$ cat src/rtl/event_tx_scheduler.sv
// Event-to-UART frame scheduler: arbitrates four event sources and
// sequences a 6-byte snapshot frame through the UART start/busy handshake.
module event_tx_scheduler #(
  parameter int          MSG_LEN     = 6,
  parameter int          ACK_TIMEOUT = 64,
  parameter int          TO_BIT      = 7,
  parameter logic [3:0]  HDR         = 4'hA
) (
  input  logic       clk,
  input  logic       rst,
  input  logic       sw,
  input  logic       lev,
  input  logic       status,
  input  logic       history,
  input  logic       change,
  input  logic [3:0] o_min,
  input  logic [3:0] o_dmin,
  input  logic [3:0] o_ore,
  input  logic [3:0] o_dore,
  input  logic [8:0] livello,
  input  logic [6:0] cntL,
  input  logic       clr_flags,
  input  logic       tx_busy,
  output logic       tx_start,
  output logic [7:0] tx_data,
  output logic       o_busy,
  output logic [2:0] o_code,
  output logic       msg_done,
  output logic [3:0] o_overrun,
  output logic       o_err
);

  typedef enum logic [2:0] {
    IDLE, LOAD, SEND, WAIT_ACK, WAIT_DONE, NEXT, DONE
  } state_t;

  state_t            state;
  logic [3:0]        src, src_q, req, pend, gnt, gmask;
  logic [2:0]        code_n, idx;
  logic              take;
  logic [TO_BIT-1:0] to_cnt;
  logic [7:0]        frame [MSG_LEN];
  logic [7:0]        b0, b1, b2, b3, b4;

  // bit order everywhere: {lev, status, history, change}
  assign src = {lev, status, history, change};
  assign req = src & ~src_q;

  always_comb begin
    gnt    = 4'b0000;
    code_n = 3'd0;
    if (pend[3]) begin
      gnt    = 4'b1000;
      code_n = 3'd1;
    end else if (pend[2]) begin
      gnt    = 4'b0100;
      code_n = 3'd3;
    end else if (pend[1]) begin
      gnt    = 4'b0010;
      code_n = 3'd6;
    end else if (pend[0]) begin
      gnt    = 4'b0001;
      code_n = 3'd2;
    end
  end

  assign take  = (state == IDLE) && sw && (|pend);
  assign gmask = take ? gnt : 4'b0000;

  assign b0 = {HDR, 1'b0, code_n};
  assign b1 = {o_dore, o_ore};
  assign b2 = {o_dmin, o_min};
  assign b3 = livello[7:0];
  assign b4 = {livello[8], cntL};

  always_ff @(posedge clk) begin
    if (rst) begin
      state     <= IDLE;
      src_q     <= '0;
      pend      <= '0;
      idx       <= '0;
      to_cnt    <= '0;
      tx_start  <= 1'b0;
      tx_data   <= '0;
      o_busy    <= 1'b0;
      o_code    <= '0;
      msg_done  <= 1'b0;
      o_overrun <= '0;
      o_err     <= 1'b0;
      for (int i = 0; i < MSG_LEN; i++) frame[i] <= '0;
    end else begin
      src_q     <= src;
      pend      <= (pend & ~gmask) | req;
      o_overrun <= (clr_flags ? 4'b0000 : o_overrun)
                 | (req & pend & ~gmask);
      tx_start  <= 1'b0;
      msg_done  <= 1'b0;
      if (clr_flags) o_err <= 1'b0;

      unique case (state)
        IDLE: begin
          if (take) begin
            frame[0] <= b0;
            frame[1] <= b1;
            frame[2] <= b2;
            frame[3] <= b3;
            frame[4] <= b4;
            frame[5] <= b0 ^ b1 ^ b2 ^ b3 ^ b4;
            o_busy   <= 1'b1;
            o_code   <= code_n;
            state    <= LOAD;
          end
        end
        LOAD: begin
          idx   <= '0;
          state <= SEND;
        end
        SEND: begin
          if (!tx_busy) begin
            tx_start <= 1'b1;
            tx_data  <= frame[idx];
            to_cnt   <= '0;
            state    <= WAIT_ACK;
          end
        end
        WAIT_ACK: begin
          if (tx_busy) begin
            state <= WAIT_DONE;
          end else if (to_cnt == TO_BIT'(ACK_TIMEOUT - 1)) begin
            o_err  <= 1'b1;
            o_busy <= 1'b0;
            o_code <= '0;
            state  <= IDLE;
          end else begin
            to_cnt <= to_cnt + 1'b1;
          end
        end
        WAIT_DONE: begin
          if (!tx_busy) state <= NEXT;
        end
        NEXT: begin
          if (idx == 3'(MSG_LEN - 1)) begin
            msg_done <= 1'b1;
            o_busy   <= 1'b0;
            o_code   <= '0;
            state    <= DONE;
          end else begin
            idx   <= idx + 1'b1;
            state <= SEND;
          end
        end
        DONE: begin
          state <= IDLE;
        end
        default: state <= IDLE;
      endcase
    end
  end

endmodule

$ cat config.mk
export PLATFORM = ihp-sg13g2
export DESIGN_NAME = event_tx_scheduler
export DESIGN_NICKNAME = d
export VERILOG_FILES = /design/src/rtl/event_tx_scheduler.sv
export SDC_FILE = /design/constraint.sdc
export NUM_CORES = 1
export LEC_CHECK = 0
export ABC_AREA = 0
export BUFFER_PORTS_ARGS = -buffer_cell sg13g2_buf_4
export CAP_MARGIN = 10
export CORE_ASPECT_RATIO = 0.7
export CORE_UTILIZATION = 58
export DETAILED_ROUTE_END_ITERATION = 7
export GPL_TIMING_DRIVEN = 0
export HOLD_SLACK_MARGIN = 0.08
export PLACE_DENSITY = 0.92
export SLEW_MARGIN = 20
export SYNTH_ARGS = -nofsm -noshare
export SYNTH_HDL_FRONTEND = slang
export SYNTH_SLANG_ARGS = --single-unit
$ cat constraint.sdc
create_clock -name clk -period 1.81 [get_ports clk]
set_clock_uncertainty 0.2 [all_clocks]
set_input_delay 0.2715 -clock clk [delete_from_list [all_inputs] [get_ports clk]]
set_output_delay 0.2715 -clock clk [all_outputs]
set_load 0.005 [all_outputs]
==> run_results.csv, run 1 <==
group,metric,value,unit
outcome,outcome,"finished, violations left",
outcome,violations,"fanout limit",
clock_network,root_buffer,"buf_8",
clock_network,clk_pin_slew,30,ps
timing,period_needed,1740,ps
pwr,power_density,494,mW/mm^2
pwr,max-vdd-ir-drop,7.01,mV
route,first_iter_violations,509,
final_layout,diodes,0,
floorplan,tapCellCount,0,
timing,max_freq,575,MHz
worst_hold_path,hold_path_startpoint,"frame[1][0]$_SDFFCE_PN0P_",
setup_path,required,1780,ps
global_routing,metal4_usage,0.0317,
route,wl,22.6,mm
setup_path,endpoint_kind,"flip-flop",
setup_path,reg2reg_slack,70,ps
clock_network,cts.sinks,84,
timing,final.setup.tns,0,ps
setup_path,path_class,"flip-flop to flip-flop",
floorplan,die-width,174,um
global_routing,overflow,0,
floorplan,initial_core_util,0.602,
global_routing,antenna_found_initial,0,
place,port_buffers,57,
route,viasPerCell,6.50,
timing,grt_setup_unrepaired,"false",
clock_network,clock_latency,300,ps
logic_synthesis,ys.flop_type,"dfrbpq_1",
logic_synthesis,synth_top_area_share,0.521,
logic_synthesis,synthCells,460,
setup_path,r2r-start,"state[1]$_SDFFE_PP0P_",
place,place_area,0.00951,mm^2
setup_path,startpoint_type,"flip-flop",
route,wl_per_cell,32.4,um
place,place_congestion,0.503,
setup_path,crit_top_cell,"buf_2",
logic_synthesis,ys_ff_latch,84,
flow_run,maxCapViolCount,0,
route,dr.pass1.iters,7,
logic_synthesis,synth_area_per_cell,17.2,um^2
route,ant_nets,0,
final_layout,layout.cells.non_filler,698,
final_layout,fin_nets,729,
timing,relSlewSlack,0.847,
floorplan,die_h,133,um
clock_network,cts_tree,"built",
global_routing,grt_util_metal2,0.345,
global_routing,use_metal3,0.187,
setup_path,cp_slowest_stage_delay,180,ps
place,place_inst,626,
logic_synthesis,synth_top_cell_by_area,"dfrbpq_1",
setup_path,crit_fanout,8,
final_layout,drive_gt1_frac,0.168,
timing,report.final.slew_viol_count,0,
worst_hold_path,hold_path_class,"flip-flop to flip-flop",
logic_synthesis,yosys_warnings,3,
clock_network,cts_max_level,4,
setup_path,worst-path-buf-inv,5,
global_routing,grt_start_max_net_pins,17,
setup_path,r2r_end,"frame[3][6]$_SDFFCE_PN0P_",
logic_synthesis,synth_area,0.00789,mm^2
route,drc_errors,0,
floorplan,core,0.0131,mm^2
worst_hold_path,hold_end,"frame[1][0]$_SDFFCE_PN0P_",
timing,worst_pin_slew,384,ps
global_routing,grt_use_total,0.135,
route,route.vias.total,4537,
timing,drv_fanout,1,
setup_path,slowest_stage,"and2_1",
logic_synthesis,synthTopCellsByCount,"nand2_1 (88), dfrbpq_1 (84), a21oi_1 (63), nor2_1 (32), xnor2_1 (22)",
clock_network,cts-buffers-inserted,17,
floorplan,dieArea,0.0231,mm^2
timing,min_period_over_period,0.962,
timing,hold_violations,0,
setup_path,cp_cell_sequence,"buf_2 > nor2_2 > and2_1 > nand2_1 > buf_2 > buf_2 > buf_2 > buf_1 > nand2_1 > a21oi_1",
final_layout,fin_area,0.0110,mm^2
global_routing,grt_pass1_vias,4443,
global_routing,busiest_layer,"Metal2",
floorplan,ios,60,
logic_synthesis,ys_top_cells_by_area,"dfrbpq_1 (52%), nand2_1 (8.1%), a21oi_1 (7.2%)",
pwr,power.static_leakage,241,nW
global_routing,grt_first_pass_wirelength,34.0,mm
setup_path,cp_data_arrival_time,1710,ps
final_layout,synthToLayoutAreaGrowth,40.0,%
worst_hold_path,hold_depth,2,
setup_path,path_delay_family,"buffers and inverters",
place,dp_hpwl,13.4,mm
timing,setup_viol,0,
floorplan,fp-row-count,25,
logic_synthesis,synth_most_common_cell,"nand2_1",
timing,whs,106,ps
clock_network,clockBufferDepth,2,
setup_path,r2r_cells,10,
logic_synthesis,seq_area_frac_synth,0.521,
logic_synthesis,synthDistinctLibCells,34,
## metrics by stage
| step | worst slack, ps | utilization | power [mW] |
|---|---|---|---|
| after floorplan | 475 | - | 3.10 |
| after global placement | 236 | 0.711 | 3.29 |
| after detailed placement | -12.3 | 0.726 | 3.34 |
| after CTS | 44.7 | 0.839 | 5.41 |
| after global routing | 18.5 | 0.843 | 5.60 |
| final | 69.5 | 0.843 | 5.46 |
## area by class of cell
| class | instances | area [um^2] |
|---|---|---|
| flip-flops and latches | 84 | 4120 |
| multi-input cells | 327 | 3310 |
| fillers | 379 | 2060 |
| repair buffers | 126 | 1710 |
| clock buffers | 17 | 749 |
| tie cells | 84 | 610 |
| plain buffers | 35 | 415 |
| inverters | 13 | 70.8 |
| clock inverters | 12 | 65.3 |
## cells by family after synthesis
group	count (synthesis)	share of synthesized area
other cells	1	0.000920
compound gates	100	0.124
xor+xnor	27	0.0497
buf+inv	48	0.0616
simple gates	183	0.191
mux	17	0.0517
flops	84	0.521
## per-layer routing
layer | wire length (um) | vias to the layer above
Metal5 | 57 | -
Metal2 | 10400 | 2053
Metal4 | 3250 | 13
Metal3 | 8850 | 452
Metal1 | - | 2019
## worst reg2reg max path, stage delays in order, from the launching register on
cell	delay [ps]
dfrbpq_1	170
buf_2	100
nor2_2	150
and2_1	190
nand2_1	110
buf_2	110
buf_2	130
buf_2	120
buf_1	170
nand2_1	100
a21oi_1	80
## what timing repair did
action                                  in CTS  in global routing
hold endpoints to repair                    54                  0
gates resized for setup                      2                 12
endpoints found under the setup margin       8                 48
gates cloned                                 0                  0
setup buffers                                3                  1
pin swaps                                    1                  1
hold buffers                                39                  0
## how the worst max path moves through the flow
| stage | from | end | slack, ps | cells after the start |
|---|---|---|---|---|
| global route | state[0]$_SDFFE_PP0P_ | to_cnt[2]$_SDFFE_PP0P_ | 20 | 11 |
| global placement | idx[0]$_SDFFE_PP0P_ | tx_data[2]$_SDFFE_PP0P_ | 240 | 5 |
| detailed placement | sw | frame[0][1]$_DFFE_PP_ | -10 | 10 |
| floorplan | to_cnt[0]$_SDFFE_PP0P_ | to_cnt[1]$_SDFFE_PP0P_ | 470 | 6 |
| CTS | pend[1]$_SDFF_PP0_ | frame[5][5]$_SDFFCE_PN0P_ | 40 | 9 |
| finish | state[1]$_SDFFE_PP0P_ | frame[3][6]$_SDFFCE_PN0P_ | 70 | 10 |
## power by group
part	total (mW)	internal, mW	switching [mW]
Clock	1.99	1.34	0.648
Sequential	2.77	2.70	0.0635
Combinational	0.706	0.308	0.398
Total	5.46	4.35	1.11
## layout by cell type (no fill, tap or decap), types with 3 or more instances in the layout
cell type	synthesis	final
nand3_1	5	5
nand2_1	88	88
a21oi_1	63	63
mux2_1	12	12
a22oi_1	11	11
buf_4	2	59
nor2b_1	12	10
nor3_2	3	4
or2_1	5	5
nor2_1	32	30
mux4_1	5	5
nand2b_1	7	7
nor3_1	15	14
o21ai_1	17	17
buf_2	15	24
nand4_1	4	4
buf_8	5	7
dfrbpq_1	84	84
nand3b_1	3	3
nor2_2	1	3
tiehi	1	84
a221oi_1	8	8
xor2_1	5	5
buf_16	1	17
xnor2_1	22	22
inv_1	13	25
buf_1	12	32
dlygate4sd3_1	0	39
## state kept, by name, indices dropped and copies added, names as in the netlist
signal / cells
tx_start: 1
frame: 44
o_busy: 1
o_code: 3
o_err: 1
msg_done: 1
tx_data: 8
o_overrun: 4
idx: 3
state: 3
pend: 4
src_q: 4
to_cnt: 7
Power figures use the tool's default switching activity.
==> run 2, diff against run 1 <==
- CORE_UTILIZATION: 58 -> 59
- CTS_BUF_LIST: default -> sg13g2_buf_2
- CTS_CLUSTER_DIAMETER: default -> 150
- PLACE_DENSITY: 0.92 -> 0.93
- SKIP_CTS_REPAIR_TIMING: default -> 1
==> run 2 against run 1 <==
Net effect: the run ends with fanout limit, setup timing unresolved; power fell by 26%; clock power fell by 68%; worst setup slack got worse by 72 ps; register-to-register slack got worse by 70 ps; global-route usage fell by 3.2 points; largest power group unchanged; critical path type unchanged; core utilization fell by 3.9 points; count of clock-buffer cells in the layout did not move; via count fell by 4.3%; combinational power fell by 3.4%; wire length fell by 12%.
==> run_results.csv, run 2 (synthesis results as in run 1) <==
group,metric,value,unit
route,ant_nets,0,
place,place_inst,626,
timing,worst_slack,-2.53,ps
setup_path,slowest_stage,"or4_1",
clock_network,root_buffer,"buf_2",
floorplan,tapCellCount,0,
pwr,power.static_leakage,246,nW
route,wl_metal3,8.16,mm
place,dp_slack,21.3,ps
global_routing,grt_use_total,0.103,
floorplan,fp-row-count,25,
final_layout,utilization,0.804,
final_layout,diodes,0,
final_layout,layout.cells.non_filler,704,
timing,min_period_over_period,1.00,
floorplan,core,0.0130,mm^2
route,first_iter_violations,436,
setup_path,path_class,"flip-flop to flip-flop",
global_routing,grt_start_max_net_pins,17,
final_layout,regMostFlops,"frame",
global_routing,antenna_found_initial,0,
setup_path,cp_cell_sequence,"buf_2 > or4_1 > nand2_1 > buf_2 > buf_1 > buf_2 > buf_2 > nand2_1 > a21oi_1",
timing,relSlewSlack,0.855,
timing,period_needed,1810,ps
clock_network,clockBufferDepth,2,
setup_path,startpoint,"pend[3]$_SDFF_PP0_",
clock_network,cts-buffers-inserted,17,
final_layout,fin_nets,735,
clock_network,clock_latency,350,ps
timing,setup_viol,1,
place,dp_hpwl,13.7,mm
floorplan,dieArea,0.0228,mm^2
clock_network,clk_pin_slew,80,ps
setup_path,required,1820,ps
setup_path,startpoint_type,"flip-flop",
route,wl,19.9,mm
final_layout,final_cell_mix,"nand2_1 (88), dfrbpq_1 (84), tiehi (84)",
worst_hold_path,hold_path_class,"flip-flop to flip-flop",
route,route.vias.total,4342,
pwr,p_total,4.05,mW
final_layout,synthToLayoutAreaGrowth,32.6,%
floorplan,initial_core_util,0.606,
final_layout,largest_register_ffs,44,
setup_path,endpoint_kind,"flip-flop",
place,place_congestion,0.506,
floorplan,ios,60,
global_routing,grt_first_pass_wirelength,26.6,mm
flow_run,maxCapViolCount,0,
route,dr.pass1.iters,5,
clock_network,cts.sinks,84,
pwr,power_density,387,mW/mm^2
outcome,outcome,"finished, violations left",
timing,drv_fanout,1,
setup_path,r2r-start,"pend[3]$_SDFF_PP0_",
setup_path,crit_fanout,8,
timing,worst_pin_slew,363,ps
clock_network,cts_tree,"built",
final_layout,reg_top3,"frame (44), tx_data (8), to_cnt (7)",
global_routing,grt_pass1_vias,3957,
route,wl_metal4,2.13,mm
setup_path,crit_top_cell,"buf_2",
clock_network,cts_max_level,4,
timing,hold_violations,0,
worst_hold_path,hold_path_startpoint,"frame[5][5]$_SDFFCE_PN0P_",
setup_path,cp_slowest_stage_delay,280,ps
route,wl_metal2,9.59,mm
route,drc_errors,0,
place,port_buffers,57,
floorplan,die-width,173,um
outcome,violations,"fanout limit, setup timing",
timing,report.final.slew_viol_count,0,
final_layout,layout_commonest_cell,"nand2_1",
route,viasPerCell,6.17,
final_layout,drive_gt1_frac,0.158,
route,top_layer_used,"Metal5",
global_routing,overflow,0,
pwr,max-vdd-ir-drop,5.89,mV
timing,max_freq,552,MHz
floorplan,die_h,132,um
setup_path,cp_data_arrival_time,1820,ps
route,wl_per_cell,28.3,um
==> run 2: worst paths after layout <==
path | endpoint | slack, ps | cells after the start
worst max-delay path | frame[4][3]$_SDFFCE_PN0P_ | -3 | 9
worst min-delay path | frame[5][5]$_SDFFCE_PN0P_ | 120 | 2
worst max register to register | frame[4][3]$_SDFFCE_PN0P_ | -3 | 9
worst min register to register | frame[5][5]$_SDFFCE_PN0P_ | 120 | 2
==> run 2: report_power, final <==
part / switching (mW) / internal [mW]
clock network: 0.436 / 0.204
registers: 0.0579 / 2.67
logic: 0.373 / 0.308
total: 0.867 / 3.18
==> run 2: metrics by stage <==
| stage | instance area (um^2) | TNS, ps | hold WS [ps] |
|---|---|---|---|
| floorplan | 8500 | 0 | 68.2 |
| global placement | 9320 | 0 | 77.5 |
| detailed placement | 9510 | 0 | 94.1 |
| CTS | 9730 | 0 | -145 |
| global route | 10500 | -183 | 129 |
| finish | 10500 | -2.53 | 116 |
==> run 2: worst max-delay path, delay by kind of cell, from the launching register on <==
| kind | cells | cell delay (ps) |
|---|---|---|
| compound gates | 1 | 130 |
| flops | 1 | 190 |
| buf+inv | 5 | 710 |
| simple gates | 3 | 450 |
==> run 2: layout make-up <==
type / instances / area (um^2)
inverters: 13 / 70.8
plain buffers: 35 / 415
repair buffers: 132 / 1740
flip-flops and latches: 84 / 4120
clock inverters: 12 / 65.3
multi-input cells: 327 / 3290
tie cells: 84 / 610
clock buffers: 17 / 154
fillers: 460 / 2550
==> run 2: layer usage <==
layer,vias up,global-route usage
Metal3,323,0.159
Metal2,1986,0.262
Metal5,-,0
Metal4,6,0.00362
Metal1,2027,-
==> run 3, diff against run 2 <==
- RECOVER_POWER: default -> 100
==> run 3 against run 2 <==
Net effect: the run still ends with fanout limit, setup timing unresolved; final area down 0.19%; non-clock buffer count did not move; combinational power is 1% lower; power is 0.23% lower; critical path depth stayed put; first-iteration DRC count decreased by 7.8%; wire length about the same; die area is the same; via count hardly changed; global-route usage unchanged; sequential power barely moved; highest routed layer unchanged.
==> run_results.csv, run 3 (synthesis results as in run 1) <==
group,metric,value,unit
outcome,outcome,"finished, violations left",
outcome,violations,"fanout limit, setup timing",
clock_network,root_buffer,"buf_2",
clock_network,cts_max_level,4,
pwr,intPower,3.18,mW
timing,min_period_over_period,1.01,
timing,worst_slack,-12.3,ps
floorplan,dieArea,0.0228,mm^2
timing,worst_pin_slew,367,ps
pwr,switching_power,0.864,mW
final_layout,fin_nets,735,
setup_path,crit_fanout,8,
final_layout,final_cell_mix,"nand2_1 (88), dfrbpq_1 (84), tiehi (84)",
floorplan,die-width,173,um
setup_path,required,1820,ps
pwr,comb_power_share,0.167,
global_routing,antenna_found_initial,0,
global_routing,overflow,0,
final_layout,regArea,0.00412,mm^2
setup_path,cp_cell_sequence,"buf_2 > or4_1 > nand2_1 > buf_2 > buf_1 > buf_2 > buf_2 > nand2_1 > a21oi_1",
global_routing,grt_pass1_vias,3957,
route,drc_errors,0,
place,dp_hpwl,13.7,mm
timing,report.final.slew_viol_count,0,
route,viasPerCell,6.17,
setup_path,r2r_cells,9,
setup_path,slowest_stage,"or4_1",
route,wl,19.9,mm
timing,period_needed,1820,ps
route,wl_metal2,9.75,mm
floorplan,core,0.0130,mm^2
timing,relSlewSlack,0.854,
setup_path,endpoint_kind,"flip-flop",
setup_path,startpoint_type,"flip-flop",
clock_network,cts_tree,"built",
floorplan,die_h,132,um
final_layout,largest_register_ffs,44,
timing,drv_fanout,1,
clock_network,cts.sinks,84,
flow_run,maxCapViolCount,0,
place,place_congestion,0.506,
place,dp_slack,21.3,ps
clock_network,clockBufferDepth,2,
final_layout,drive_gt1_frac,0.126,
final_layout,diodes,0,
final_layout,multiInputGateArea,0.00329,mm^2
clock_network,cts-buffers-inserted,17,
pwr,clkPwrFrac,0.158,
timing,hold_violations,0,
place,place_inst,626,
final_layout,n_fill_cell,463,
place,port_buffers,57,
route,dr.pass1.iters,5,
timing,final.setup.tns,-21.4,ps
final_layout,synthToLayoutAreaGrowth,32.3,%
pwr,power_density,387,mW/mm^2
route,wl_per_cell,28.3,um
final_layout,layout.cells.non_filler,704,
floorplan,tapCellCount,0,
global_routing,grt_use_total,0.103,
setup_path,cp_slowest_stage_delay,280,ps
floorplan,ios,60,
route,first_iter_violations,402,
floorplan,initial_core_util,0.606,
route,wl_metal3,8.11,mm
pwr,max-vdd-ir-drop,5.88,mV
timing,max_freq,549,MHz
worst_hold_path,hold_depth,2,
timing,setup_viol,2,
final_layout,reg_top3,"frame (44), tx_data (8), to_cnt (7)",
pwr,seq_power_share,0.675,
global_routing,grt_first_pass_wirelength,26.6,mm
clock_network,clk_pin_slew,80,ps
final_layout,regMostFlops,"frame",
global_routing,grt_start_max_net_pins,17,
pwr,p_sw_frac,0.214,
final_layout,layout_commonest_cell,"nand2_1",
route,wl_metal4,2.02,mm
route,ant_nets,0,
setup_path,path_class,"flip-flop to flip-flop",
worst_hold_path,hold_path_class,"flip-flop to flip-flop",
clock_network,clock_latency,360,ps
route,route.vias.total,4344,
floorplan,fp-row-count,25,
pwr,power.static_leakage,243,nW
setup_path,cp_data_arrival_time,1830,ps
setup_path,crit_top_cell,"buf_2",
==> run 3: area by class of cell <==
cell class	instances	area share
tie	84	0.0584
sequential	84	0.394
multi-input combinational	327	0.315
clock inverter	12	0.00625
clock buffer	17	0.0148
buffer	35	0.0379
timing repair buffer	132	0.166
inverter	13	0.00678
==> run 3: metal layers <==
metal | part of all wire | global-route usage | up-vias
Metal1 | - | - | 2023
Metal2 | 0.49 | 0.262 | 2003
Metal4 | 0.10 | 0.00362 | 10
Metal3 | 0.41 | 0.159 | 308
Metal5 | 0.0024 | 0 | -
==> run 3: worst paths after layout <==
kind | start | endpoint | slack [ps]
setup / recovery | pend[3]$_SDFF_PP0_ | frame[4][3]$_SDFFCE_PN0P_ | -10
hold / removal | frame[2][3]$_SDFFCE_PN0P_ | frame[2][3]$_SDFFCE_PN0P_ | 110
setup reg to reg | pend[3]$_SDFF_PP0_ | frame[4][3]$_SDFFCE_PN0P_ | -10
hold reg to reg | frame[2][3]$_SDFFCE_PN0P_ | frame[2][3]$_SDFFCE_PN0P_ | 110
==> run 3: per-stage QoR <==
stage | cell area, um^2 | power [mW] | hold slack, ps | utilization
after floorplan | 8500 | 3.10 | 68.2 | -
after global placement | 9320 | 3.29 | 77.5 | 0.716
after detailed placement | 9510 | 3.35 | 94.1 | 0.731
after CTS | 9730 | 3.94 | -145 | 0.747
after global routing | 10400 | 4.16 | 129 | 0.802
final | 10400 | 4.04 | 115 | 0.802
==> run 3: power groups by stage <==
stage	Clock, mW	Sequential [mW]	Combinational [mW]
after global placement	0	2.77	0.519
after floorplan	0	2.76	0.347
after CTS	0.636	2.72	0.576
after detailed placement	0	2.78	0.572
after global routing	0.712	2.73	0.723
final	0.640	2.73	0.675
==> run 3: critical path: cells and delay by family, from the launching register on <==
family	cells	cell delay (ps)
AO/OA/AOI/OAI	1	130
buffers and inverters	5	710
flip-flops	1	190
AND/OR/NAND/NOR	3	460
